`config.mk`:
```
export PLATFORM = ihp-sg13g2
export DESIGN_NAME = ram_burst_master
export DESIGN_NICKNAME = d
export VERILOG_FILES = /design/src/rtl/ram_burst_master_pkg.sv /design/src/rtl/ram_burst_master_ptr.sv /design/src/rtl/ram_burst_master.sv
export SDC_FILE = /design/constraint.sdc
export NUM_CORES = 1
export LEC_CHECK = 0
export BUFFER_PORTS_ARGS = -buffer_cell sg13g2_buf_4
export CELL_PAD_IN_SITES_DETAIL_PLACEMENT = 1
export CELL_PAD_IN_SITES_GLOBAL_PLACEMENT = 2
export CORE_MARGIN = 25
export CORE_UTILIZATION = 38
export DETAILED_ROUTE_END_ITERATION = 8
export MAX_ROUTING_LAYER = Metal4
export PLACE_DENSITY = 0.9
export SLEW_MARGIN = 20
export SYNTH_ARGS = -nofsm -noshare
export SYNTH_HDL_FRONTEND = slang
export SYNTH_SLANG_ARGS = --single-unit
```
`constraint.sdc`:
```
create_clock -name clock -period 2.7 [get_ports clock]
set_clock_uncertainty 0.15 [all_clocks]
set_input_delay 0 -clock clock [delete_from_list [all_inputs] [get_ports clock]]
set_output_delay 0 -clock clock [all_outputs]
set_load 0.005 [all_outputs]
```
`src/rtl/ram_burst_master_pkg.sv`:
```
// Shared definitions for the RAM burst master: default widths and FSM state type.
package ram_burst_master_pkg;

  localparam int ADDR_W_DEF = 8;
  localparam int DATA_W_DEF = 8;

  typedef enum logic [2:0] {
    ST_IDLE    = 3'd0,
    ST_WR      = 3'd1,
    ST_RD_WAIT = 3'd2,
    ST_RD_OUT  = 3'd3,
    ST_DONE    = 3'd4
  } state_e;

endpackage

```
`src/rtl/ram_burst_master_ptr.sv`:
```
// Burst pointer/count register pair: load on command accept, step per byte.
// ptr wraps modulo 2^ADDR_W; last flags the final byte (remaining count zero).
module ram_burst_master_ptr
  import ram_burst_master_pkg::*;
#(
  parameter int ADDR_W = ADDR_W_DEF
) (
  input  logic              clock,
  input  logic              reset_n,
  input  logic              load,
  input  logic              step,
  input  logic [ADDR_W-1:0] load_ptr,
  input  logic [ADDR_W-1:0] load_cnt,
  output logic [ADDR_W-1:0] ptr,
  output logic [ADDR_W-1:0] ptr_inc,
  output logic              last
);

  logic [ADDR_W-1:0] ptr_q, ptr_d;
  logic [ADDR_W-1:0] cnt_q, cnt_d;

  // Next pointer/count: load wins over step, otherwise hold.
  always_comb begin
    ptr_d = ptr_q;
    cnt_d = cnt_q;
    if (load) begin
      ptr_d = load_ptr;
      cnt_d = load_cnt;
    end else if (step) begin
      ptr_d = ptr_q + ADDR_W'(1);
      cnt_d = cnt_q - ADDR_W'(1);
    end
  end

  // Pointer/count registers with synchronous active-low reset.
  always_ff @(posedge clock) begin
    if (!reset_n) begin
      ptr_q <= '0;
      cnt_q <= '0;
    end else begin
      ptr_q <= ptr_d;
      cnt_q <= cnt_d;
    end
  end

  assign ptr     = ptr_q;
  assign ptr_inc = ptr_q + ADDR_W'(1);
  assign last    = (cnt_q == '0);

endmodule

```
`src/rtl/ram_burst_master.sv`:
```
// Burst initiator for the 8-bit single-port RAM (negedge write, negedge-latched
// read address). Write bursts take one byte per cycle from the wdata stream;
// read bursts return one byte per two cycles on the rdata stream.
// Optional feature macro CHECKSUM_EN: adds a running mod-2^DATA_W checksum
// output of all bytes moved in the current burst.
module ram_burst_master
  import ram_burst_master_pkg::*;
#(
  parameter int ADDR_W = ADDR_W_DEF,
  parameter int DATA_W = DATA_W_DEF
) (
  input  logic              clock,
  input  logic              reset_n,
  input  logic              cmd_valid,
  output logic              cmd_ready,
  input  logic              cmd_write,
  input  logic [ADDR_W-1:0] cmd_base,
  input  logic [ADDR_W-1:0] cmd_len,
  input  logic              wdata_valid,
  output logic              wdata_ready,
  input  logic [DATA_W-1:0] wdata,
  output logic              rdata_valid,
  input  logic              rdata_ready,
  output logic [DATA_W-1:0] rdata,
  output logic              busy,
  output logic              done,
  output logic [ADDR_W-1:0] adrs,
  output logic [DATA_W-1:0] data,
  output logic              wr_en,
  input  logic [DATA_W-1:0] q
`ifdef CHECKSUM_EN
  ,
  output logic [DATA_W-1:0] checksum
`endif
);

  state_e            state_q, state_d;
  logic [ADDR_W-1:0] adrs_q, adrs_d;
  logic [DATA_W-1:0] data_q, data_d;
  logic              wr_en_q, wr_en_d;
  logic [DATA_W-1:0] rdata_q, rdata_d;
  logic              rdata_valid_q, rdata_valid_d;

  logic              ptr_load;
  logic              ptr_step;
  logic [ADDR_W-1:0] ptr;
  logic [ADDR_W-1:0] ptr_inc;
  logic              ptr_last;

  ram_burst_master_ptr #(
    .ADDR_W(ADDR_W)
  ) u_ptr (
    .clock   (clock),
    .reset_n (reset_n),
    .load    (ptr_load),
    .step    (ptr_step),
    .load_ptr(cmd_base),
    .load_cnt(cmd_len),
    .ptr     (ptr),
    .ptr_inc (ptr_inc),
    .last    (ptr_last)
  );

  // FSM next state and RAM-port/read-holding register updates.
  always_comb begin
    state_d       = state_q;
    adrs_d        = adrs_q;
    data_d        = data_q;
    wr_en_d       = 1'b0;
    rdata_d       = rdata_q;
    rdata_valid_d = rdata_valid_q;
    ptr_load      = 1'b0;
    ptr_step      = 1'b0;
    case (state_q)
      ST_IDLE: begin
        if (cmd_valid) begin
          ptr_load = 1'b1;
          if (cmd_write) begin
            state_d = ST_WR;
          end else begin
            adrs_d  = cmd_base;
            state_d = ST_RD_WAIT;
          end
        end
      end
      ST_WR: begin
        if (wdata_valid) begin
          adrs_d   = ptr;
          data_d   = wdata;
          wr_en_d  = 1'b1;
          ptr_step = 1'b1;
          if (ptr_last) state_d = ST_DONE;
        end
      end
      ST_RD_WAIT: begin
        // RAM latched adrs at the intervening negedge, so q is valid now.
        rdata_d       = q;
        rdata_valid_d = 1'b1;
        state_d       = ST_RD_OUT;
      end
      ST_RD_OUT: begin
        if (rdata_ready) begin
          rdata_valid_d = 1'b0;
          if (ptr_last) begin
            state_d = ST_DONE;
          end else begin
            ptr_step = 1'b1;
            adrs_d   = ptr_inc;
            state_d  = ST_RD_WAIT;
          end
        end
      end
      ST_DONE: begin
        state_d = ST_IDLE;
      end
      default: begin
        state_d = ST_IDLE;
      end
    endcase
  end

  // State and RAM-port registers; reset abandons any burst in flight.
  always_ff @(posedge clock) begin
    if (!reset_n) begin
      state_q       <= ST_IDLE;
      adrs_q        <= '0;
      data_q        <= '0;
      wr_en_q       <= 1'b0;
      rdata_q       <= '0;
      rdata_valid_q <= 1'b0;
    end else begin
      state_q       <= state_d;
      adrs_q        <= adrs_d;
      data_q        <= data_d;
      wr_en_q       <= wr_en_d;
      rdata_q       <= rdata_d;
      rdata_valid_q <= rdata_valid_d;
    end
  end

  assign cmd_ready   = (state_q == ST_IDLE);
  assign wdata_ready = (state_q == ST_WR);
  assign busy        = (state_q != ST_IDLE);
  assign done        = (state_q == ST_DONE);
  assign adrs        = adrs_q;
  assign data        = data_q;
  assign wr_en       = wr_en_q;
  assign rdata       = rdata_q;
  assign rdata_valid = rdata_valid_q;

`ifdef CHECKSUM_EN
  logic [DATA_W-1:0] checksum_q, checksum_d;

  function automatic logic [DATA_W-1:0] csum_add(input logic [DATA_W-1:0] acc,
                                                 input logic [DATA_W-1:0] b);
    return acc + b;
  endfunction

  // Checksum: cleared on accept, accumulates every byte handshake.
  always_comb begin
    checksum_d = checksum_q;
    if (state_q == ST_IDLE && cmd_valid) begin
      checksum_d = '0;
    end else if (state_q == ST_WR && wdata_valid) begin
      checksum_d = csum_add(checksum_q, wdata);
    end else if (state_q == ST_RD_OUT && rdata_ready) begin
      checksum_d = csum_add(checksum_q, rdata_q);
    end
  end

  // Checksum register.
  always_ff @(posedge clock) begin
    if (!reset_n) checksum_q <= '0;
    else          checksum_q <= checksum_d;
  end

  assign checksum = checksum_q;
`endif

endmodule
```
==> summary.md, run 1 <==
| Metric | Value |
|---|---|
| Status | completed |
| Syn. warnings | 1 |
| Well Taps | 0 |
| LEAKAGE | between 300 and 400 nW |
| Vias per std cell | about 5.4 |
| Final setup viols | 0 |
| Die height | between 150 and 200 um |
| Synthesized flop and latch total | 45 |
| Multi-input gate area | 0.002304 mm^2 |
| WP data required | 2660 ps |
| CTS tree | done |
| Worst slew pin tran | roughly 310 ps |
| Pins Over Slew Limit | 0 |
| Switch share | 0.2512 |
| Setup Buffers After CTS | 0 |
| Slew HR | 0.8772 |
| Syn_area_per_cell | approximately 16 um^2 |
| Total routed wirelength | 12,010 um |
| Final Power | 1.913 mW |
| Hold Crit Class | primary input to flop |
| First-pass DRT Iterations | 4 |
| Final cycle utilization of the critical path | 0.7012 |
| Critical path class | flop to flop |
| H-Tree Depth | 3 |
| Final Critical Period | 1893 ps |
| Die ar. | between 0.02 and 0.03 mm^2 |
| Number of routed nets with antenna violations | 0 |
| Drt wl/cell | between 20 and 30 um |
| Total CTS buffers | 9 |
| Flip-flop and latch area | 0.002205 mm^2 |
| Crit path arrival time | roughly 1900 ps |
| Max-fanout violation count | 0 |
| Vias | 2,537 |
| Clock group share of total power | 0.149 |
| Routability congestion estimate | slightly below 0.6 |
| Post-DP Area | 0.006022 mm^2 |
| Highest-count cells in the layout ignoring fill and taps | 76 x buf_4, 45 x dfrbpq_1, 45 x tiehi |
| CP Launch Type | flop |
| Leading cell type in the layout, fill and taps excluded | buf_4 |
| Iteration-0 DRC count of the detailed router | 92 |
| Internal power | roughly 1.4 mW |
| Ratio of cells with drive above 1 in the final layout | 0.1826 |
| CP Max Fanout | 8 |
| Routed wl Metal4 | between 100 and 150 um |
| Post-route setup TNS | 0 ps |
| Wl on Metal2 | 7160 um |
| Pwr Density | 280.4 mW/mm^2 |
| First-pass GRT wire length | ~19,000 um |
| Hpwl dp | a little over 9000 um |
| GRT Util Overall | 0.08681 |
| Post-synth top area share | 0.4539 |
| Post-synthesis cell type count | 37 |
| Synth Instances | 308 |
| Mapped Area | between 0.004 and 0.005 mm^2 |
| Sequential power share | 0.558 |
| RSZ-0062 raised after global routing | no |
| Worst Setup End Kind | flop |
| Top cells by area, synth | dfrbpq_1 45%, a21oi_1 6.4%, o21ai_1 6.0% |
| Final Util | 0.5541 |
| Largest net degree at the start of global routing | 9 |
| Row cnt | 29 |
| I/O pin count | between 60 and 70 |
| CTS root buffer | buf_4 |
| Antenna violations before repair | 0 |
| Area leader, netlist | dfrbpq_1 |
| Total clock sinks | 45 |
| Initial core utilization | 0.3945 |
| DR top layer | Metal4 |
| Die Width | 163.1 um |
| Layout area overhead | 40.46% |
| Clock-pin slew on the worst setup and hold paths | ~50 ps |
| Design area | 0.006822 mm^2 |
| DRC viols | 0 |
| Clock Latency Late Sink | 230 ps |
| Metal3 Routed Length | 4704 um |
| Combinational Power Share | 0.292 |
| Fill count | 847 |
| IO Port Bufs | between 60 and 70 |
| Final-report hold violation count | 0 |
| Core area | 0.01231 mm^2 |
| Grt ovf | 0 |
| Diodes inserted | 0 |
| Max_cap viols | 0 |
| # nets final | around 500 |
| Sw power | around 0.48 mW |
| Maximum vdd ir drop | about 0.0028 V |
| CTS max path bufs | 2 |
| Vias in the first global route | between 2k and 3k |
| Max Clk Rate | between 500 and 600 MHz |
| Register area share after synthesis | 0.4539 |
-- metrics by stage --
stage,hold WS (ps),cells,setup slack [ps]
after floorplan,-44.24,352,1449
after global placement,19.91,419,956.9
after detailed placement,23.89,419,862.3
after CTS,4.880,471,828.5
after global routing,36.28,471,656.7
final,15.99,471,806.7
-- per-layer routing --
layer   global-route usage  vias to the layer above
Metal1                   -                     1367
Metal2              0.1732                     1154
Metal3             0.08715                       16
Metal4                   0                        0
Metal5                   -                        -
-- flip-flops by register name, indices dropped and copies added (netlist names) --
name         cells
u_ptr.cnt_q      8
u_ptr.ptr        8
data             8
wr_en            1
rdata            8
rdata_valid      1
adrs             8
state_q          3
-- area by class of cell --
class / instances / area share
multi-input cells: 231 / 0.3378
flip-flops and latches: 45 / 0.3231
repair buffers: 132 / 0.2649
tie cells: 45 / 0.04787
clock buffers: 9 / 0.01915
inverters: 6 / 0.004787
clock inverters: 3 / 0.002394
-- final timing paths --
| path | endpoint | start | cells past startpoint | slack [ps] |
|---|---|---|---|---|
| worst max-delay path | u_ptr.ptr[0]$_SDFFE_PN0P_ | state_q[1]$_SDFFE_PN0P_ | 9 | 810 |
| worst min-delay path | u_ptr.ptr[2]$_SDFFE_PN0P_ | cmd_valid | 4 | 20 |
| worst max register to register | u_ptr.ptr[0]$_SDFFE_PN0P_ | state_q[1]$_SDFFE_PN0P_ | 9 | 810 |
| worst min register to register | adrs[5]$_SDFFE_PN0P_ | adrs[5]$_SDFFE_PN0P_ | 2 | 150 |
-- Yosys cell counts (all sizes together) --
library cell / n
nor3: 13
xnor2: 4
a22oi: 4
inv: 6
nand3b: 7
nor4: 2
and2: 24
nand2: 30
or4: 1
dfrbpq: 45
o21ai: 32
buf: 25
nand2b: 18
nor2b: 3
a21oi: 35
and3: 2
nand4: 2
or2: 2
tiehi: 1
and4: 1
xor2: 3
mux2: 16
nand3: 14
a21o: 2
nor2: 16
-- worst max-delay path, cell delays in order, from the launching register on --
cell and delay, ps:
dfrbpq_1 240, buf_1 170, buf_1 200, inv_1 160, and3_2 140, a21oi_2 130, buf_1 190, buf_1 190
a22oi_1 110, a21oi_1 90
-- kinds of logic (layout without fill, tap and decap cells) --
logic type,after synthesis,after routing,share of synthesized area
muxes,16,16,0.06014
DFF,45,45,0.4539
and+or+nand+nor,135,135,0.2529
other,1,45,0.001494
AOI/OAI and AO/OA,73,73,0.1404
buffers and inverters,31,150,0.07023
xor gates and xnor gates,7,7,0.02092
-- timing repair --
action / 4_1_cts / 5_1_grt
resized for setup: 0 / 0
hold endpoints to repair: 45 / 0
hold buffers: 40 / 0
-- power by group through the flow --
stage	combinational, mW	clock [mW]	sequential (mW)
finish	0.559	0.286	1.07
global placement	0.505	0	1.08
floorplan	0.384	0	1.06
detailed placement	0.518	0	1.08
CTS	0.560	0.302	1.07
global route	0.619	0.323	1.07
Power figures use the tool's default switching activity.
==> run 2, diff against run 1 <==
--- a/config.mk
+++ b/config.mk
@@ -5,14 +5,15 @@
 export SDC_FILE = /design/constraint.sdc
 export NUM_CORES = 1
 export LEC_CHECK = 0
+export ABC_AREA = 1
 export BUFFER_PORTS_ARGS = -buffer_cell sg13g2_buf_4
 export CELL_PAD_IN_SITES_DETAIL_PLACEMENT = 1
 export CELL_PAD_IN_SITES_GLOBAL_PLACEMENT = 2
 export CORE_MARGIN = 25
-export CORE_UTILIZATION = 38
+export CORE_UTILIZATION = 30
 export DETAILED_ROUTE_END_ITERATION = 8
 export MAX_ROUTING_LAYER = Metal4
-export PLACE_DENSITY = 0.9
+export PLACE_DENSITY = 0.8
 export SLEW_MARGIN = 20
 export SYNTH_ARGS = -nofsm -noshare
 export SYNTH_HDL_FRONTEND = slang
==> constraint.sdc (replaced) <==
create_clock -name clock -period 1.72 [get_ports clock]
set_clock_uncertainty 0.15 [all_clocks]
set_input_delay 0 -clock clock [delete_from_list [all_inputs] [get_ports clock]]
set_output_delay 0 -clock clock [all_outputs]
set_load 0.005 [all_outputs]
==> summary.md, run 2 <==
| Metric | Value |
|---|---|
| Worst reg2reg setup slack | 150 ps |
| Maximum vdd ir drop | roughly 0.013 V |
| Design area | approximately 0.0070 mm^2 |
| Metal2 Track Usage GR | 0.1523 |
| Syn_area_per_cell | roughly 14 um^2 |
| Hpwl dp | approximately 9600 um |
| Final Util | 0.4632 |
| Worst Setup SP | u_ptr.cnt_q[0]$_SDFFE_PN0P_ |
| Area leader, netlist | dfrbpq_1 |
| Drt wl/cell | around 23 um |
| Fill count | about 1.1k |
| Top cells by area, synth | dfrbpq_1 47%, nand2_1 9.3%, a21oi_1 7.5% |
| Highest-count cells in the layout ignoring fill and taps | 77 x buf_4, 61 x nand2_1, 49 x inv_1 |
| Final Critical Period | ~1600 ps |
| Final cycle utilization of the critical path | 0.9113 |
| R2R Path Start | u_ptr.cnt_q[0]$_SDFFE_PN0P_ |
| Gr busiest metal | Metal2 |
| R2R cell count | 11 |
| Min setup slack post-route | around 150 ps |
| Max_cap viols | 0 |
| Well Taps | 0 |
| DRC viols | 0 |
| Total routed wirelength | approximately 12,000 um |
| # nets final | roughly 570 |
| Layout area overhead | 47.55% |
| CP Launch Type | flop |
| R2R Path End | adrs[7]$_SDFFE_PN0P_ |
| Mapped Area | about 0.0047 mm^2 |
| Critical path class | flop to flop |
| Register area share after synthesis | 0.4652 |
| Routed wl Metal4 | 25 um |
| Max Clk Rate | approximately 640 MHz |
| Status | completed |
| CTS root buffer | buf_4 |
| Routability congestion estimate | about 0.6 |
| Hold Crit Class | primary input to flop |
| Number of routed nets with antenna violations | 0 |
| LEAKAGE | between 400 and 500 nW |
| Diodes inserted | 0 |
| Post-synthesis cell type count | 26 |
| Initial core utilization | 0.3139 |
| Largest net degree at the start of global routing | 9 |
| Vias per std cell | between 4 and 5 |
| H-Tree Depth | 3 |
| CTS max path bufs | 2 |
| CP Max Fanout | 6 |
| Placed cell count | 476 |
| Post-route setup TNS | 0 ps |
| Crit path arrival time | approximately 1500 ps |
| RSZ-0062 raised after global routing | yes |
| Wl on Metal2 | 7685 um |
| Synthesized flop and latch total | between 40 and 50 |
| Slew HR | 0.8561 |
| Metal3 Routed Length | roughly 4700 um |
| Pwr Density | 535.3 mW/mm^2 |
| Total CTS buffers | 9 |
| Most common cell in the synthesized netlist | nand2_1 |
| Final setup viols | 0 |
| First-pass GRT wire length | 19,230 um |
| Hold_ws | 30.12 ps |
| Clock-pin slew on the worst setup and hold paths | 50 ps |
| Ratio of cells with drive above 1 in the final layout | 0.1713 |
| Die height | around 180 um |
| Final std cells w/o fill | approximately 540 |
| GRT Util Overall | 0.07636 |
| Post-synth top area share | 0.4652 |
| Die Width | approximately 180 um |
| First-pass DRT Iterations | 4 |
| Row cnt | 32 |
| Max-fanout violation count | 0 |
| Syn. warnings | 1 |
| CP endpoint | adrs[7]$_SDFFE_PN0P_ |
| CTS tree | done |
| Post-DP Area | 0.006120 mm^2 |
| Core area | roughly 0.015 mm^2 |
| Antenna violations before repair | 0 |
| WP data required | roughly 1700 ps |
| Total clock sinks | 45 |
| Global Route Metal3 Usage | 0.07666 |
| Grt ovf | 0 |
| Global-route Metal4 utilization | 0 |
| IO Port Bufs | 67 |
| Vias in the first global route | between 2k and 3k |
| Final-report hold violation count | 0 |
| Synth Instances | around 350 |
| Worst slew pin tran | approximately 360 ps |
| Pre-CTS setup slack | between 50 and 60 ps |
| Leading cell type in the layout, fill and taps excluded | buf_4 |
| Commonest cells post-synth | 61 x nand2_1, 46 x inv_1, 45 x dfrbpq_1 |
| Worst Setup End Kind | flop |
| Final Power | about 3.7 mW |
| Vias | 2,663 |
| Top FF cell, synth | dfrbpq_1 |
| Die ar. | about 0.031 mm^2 |
| Pins Over Slew Limit | 0 |
| I/O pin count | 68 |
| Clock Latency Late Sink | approximately 230 ps |
| Iteration-0 DRC count of the detailed router | ~120 |
run 2: area by class of cell:
cell class | count | area (um^2) | share of cell area
Clock inverter | 3 | 16.33 | 0.002335
Clock buffer | 9 | 130.6 | 0.01868
Sequential cell | 45 | 2205 | 0.3153
Tie cell | 45 | 326.6 | 0.04670
Timing Repair Buffer | 145 | 1912 | 0.2735
Multi-Input combinational cell | 242 | 2134 | 0.3051
Inverter | 48 | 268.5 | 0.03840
run 2: cell families after synthesis:
family / Yosys count / synth area share
other: 1 / 0.001531
xor gates and xnor gates: 8 / 0.02450
buffers and inverters: 60 / 0.08385
DFF: 45 / 0.4652
and+or+nand+nor: 164 / 0.2875
AOI/OAI and AO/OA: 70 / 0.1374
run 2: worst min-delay path by stage:
stage	endpoint	slack, ps	startpoint	depth (start not counted)
final	state_q[0]$_SDFFE_PN0P_	30	cmd_valid	7
after global routing	state_q[0]$_SDFFE_PN0P_	50	cmd_valid	7
after CTS	state_q[0]$_SDFFE_PN0P_	20	cmd_valid	7
after detailed placement	data[0]$_SDFFE_PN0P_	20	wdata[0]	3
after global placement	data[6]$_SDFFE_PN0P_	20	wdata[6]	3
after floorplan	data[7]$_SDFFE_PN0P_	-50	wdata[7]	2
run 2: critical path, stage by stage (launching register included):
cell	delay (ps)
dfrbpq_1	220
nor2_2	100
nand3_1	160
nor3_2	160
nand2_1	110
nor2_2	110
nand2_1	100
nand2_2	70
buf_2	110
nand2b_1	70
nand2_1	50
nor2_1	40
run 2: timing repair:
item / CTS / global route
hold buffers: 40 / 0
setup buffers: 0 / 9
setup endpoints to repair: 0 / 22
hold endpoints to repair: 43 / 0
resized for setup: 0 / 2
run 2: power by group:
group	total [mW]	switching, mW	internal, mW
Sequential	1.89	0.114	1.78
Combinational	1.41	0.716	0.690
Clock	0.448	0.250	0.198
Total	3.74	1.08	2.66
run 2: layer usage:
metal / vias up / part of all wire
Metal5: - / 0
Metal1: 1487 / -
Metal3: 6 / 0.38
Metal4: 0 / 0.0020
Metal2: 1170 / 0.62
==> run 3, diff against run 2 <==
--- a/config.mk
+++ b/config.mk
@@ -10,10 +10,11 @@
 export CELL_PAD_IN_SITES_DETAIL_PLACEMENT = 1
 export CELL_PAD_IN_SITES_GLOBAL_PLACEMENT = 2
 export CORE_MARGIN = 25
-export CORE_UTILIZATION = 30
+export CORE_UTILIZATION = 31
+export CTS_BUF_LIST = sg13g2_buf_4
 export DETAILED_ROUTE_END_ITERATION = 8
 export MAX_ROUTING_LAYER = Metal4
-export PLACE_DENSITY = 0.8
+export PLACE_DENSITY = 0.83
 export SLEW_MARGIN = 20
 export SYNTH_ARGS = -nofsm -noshare
 export SYNTH_HDL_FRONTEND = slang
==> summary.md, run 3 (synthesized netlist as in run 2, its figures left out) <==
| Metric | Value |
|---|---|
| Status | completed |
| Max-fanout violation count | 0 |
| Final Util | 0.4740 |
| Total routed wirelength | 12,120 um |
| First-pass GRT wire length | about 19,000 um |
| Clock-pin slew on the worst setup and hold paths | 50 ps |
| Metal3 Routed Length | ~4700 um |
| Design area | a little over 0.007 mm^2 |
| Drt wl/cell | roughly 23 um |
| Core area | approximately 0.015 mm^2 |
| Final cycle utilization of the critical path | 0.9262 |
| WP data required | about 1700 ps |
| Number of routed nets with antenna violations | 0 |
| Final setup viols | 0 |
| Flip-flop and latch area | around 0.0022 mm^2 |
| Iteration-0 DRC count of the detailed router | 67 |
| Antenna violations before repair | 0 |
| Highest-count cells in the layout ignoring fill and taps | 76 x buf_4, 60 x nand2_1, 49 x inv_1 |
| Hold_ws | about 42 ps |
| Total clock sinks | 45 |
| Die Width | around 170 um |
| DRC viols | 0 |
| Vias in the first global route | 2,977 |
| # nets final | 573 |
| Well Taps | 0 |
| Ratio of cells with drive above 1 in the final layout | 0.1716 |
| First-pass DRT Iterations | 4 |
| Final Critical Period | about 1600 ps |
| Critical path class | flop to flop |
| Total CTS buffers | 9 |
| Final std cells w/o fill | roughly 540 |
| Die height | 173.6 um |
| H-Tree Depth | 3 |
| Multi-input gate area | ~0.0021 mm^2 |
| IO Port Bufs | 67 |
| GRT Util Overall | 0.07560 |
| CP Max Fanout | 6 |
| Max_cap viols | 0 |
| Largest net degree at the start of global routing | 9 |
| Row cnt | 32 |
| Pwr Density | around 530 mW/mm^2 |
| Clock Latency Late Sink | about 230 ps |
| Leading cell type in the layout, fill and taps excluded | buf_4 |
| Crit path arrival time | between 1500 and 2000 ps |
| Pre-CTS setup slack | around 85 ps |
| Routed wl Metal4 | around 150 um |
| Post-route setup TNS | 0 ps |
| Worst slew pin tran | 298.7 ps |
| Vias | between 2k and 3k |
| Slew HR | 0.8809 |
| Max Clk Rate | about 630 MHz |
| CTS tree | done |
| Worst Setup End Kind | flop |
| Hold Crit Class | primary input to flop |
| Fill count | 1,076 |
| Diodes inserted | 0 |
| Wl on Metal2 | approximately 7300 um |
| LEAKAGE | about 480 nW |
| CTS max path bufs | 2 |
| CP Launch Type | flop |
| Maximum vdd ir drop | between 0.005 and 0.006 V |
| Vias per std cell | 5.075 |
| Post-DP Area | a little over 0.006 mm^2 |
| Die ar. | slightly above 0.03 mm^2 |
| Routability congestion estimate | between 0.5 and 0.6 |
| Grt ovf | 0 |
| I/O pin count | between 60 and 70 |
| Hpwl dp | 9318 um |
| Final Power | roughly 3.7 mW |
| Layout area overhead | 48.66% |
| CTS root buffer | buf_4 |
| Final-report hold violation count | 0 |
| Pins Over Slew Limit | 0 |
| Initial core utilization | 0.3188 |
| Min setup slack post-route | 127.0 ps |
| Placed cell count | around 470 |
run 3: cell types whose count changed in the layout (fill, tap and decap cells not counted), sizes merged:
cell	change
buf	-8
dlygate4sd3	+7
run 3: routing by layer:
layer | global-route usage | part of all wire
Metal2 | 0.1482 | 0.60
Metal3 | 0.07689 | 0.39
Metal4 | 0.001309 | 0.013
Metal5 | - | 0
run 3: critical path: stages, from the launching register on:
cell and delay, ps:
dfrbpq_1 220, inv_2 50, nand2_2 70, nor2_2 100
inv_4 70, nor2_2 150, buf_2 140, o21ai_1 60
a21oi_1 80, dlygate4sd3_1 380
run 3: path summary, 6_finish.rpt:
check                           from                      end  slack (ps)  cells after the start
min reg2reg    rdata[0]$_SDFFE_PN0P_    rdata[0]$_SDFFE_PN0P_         140                      2
max reg2reg  state_q[2]$_SDFFE_PN0P_     data[4]$_SDFFE_PN0P_         130                      9
min                        cmd_valid  state_q[0]$_SDFFE_PN0P_          40                      7
max          state_q[2]$_SDFFE_PN0P_     data[4]$_SDFFE_PN0P_         130                      9
run 3: layout make-up:
class                   instances  area share
multi-input cells             242      0.3034
clock inverters                 3    0.002318
tie cells                      45     0.04636
clock buffers                   9     0.01854
inverters                      48     0.03811
flip-flops and latches         45      0.3129
repair buffers                144      0.2784
run 3: report_power, final:
group / total, mW / switching, mW / internal, mW
Clock: 0.450 / 0.252 / 0.198
Combinational: 1.41 / 0.721 / 0.687
Sequential: 1.89 / 0.114 / 1.78
Total: 3.75 / 1.09 / 2.66
run 3: timing repair:
action,in CTS,in global routing
setup buffers,0,4
endpoints found under the hold margin,41,0
endpoints found under the setup margin,0,24
hold buffers,47,0
gates resized for setup,0,3
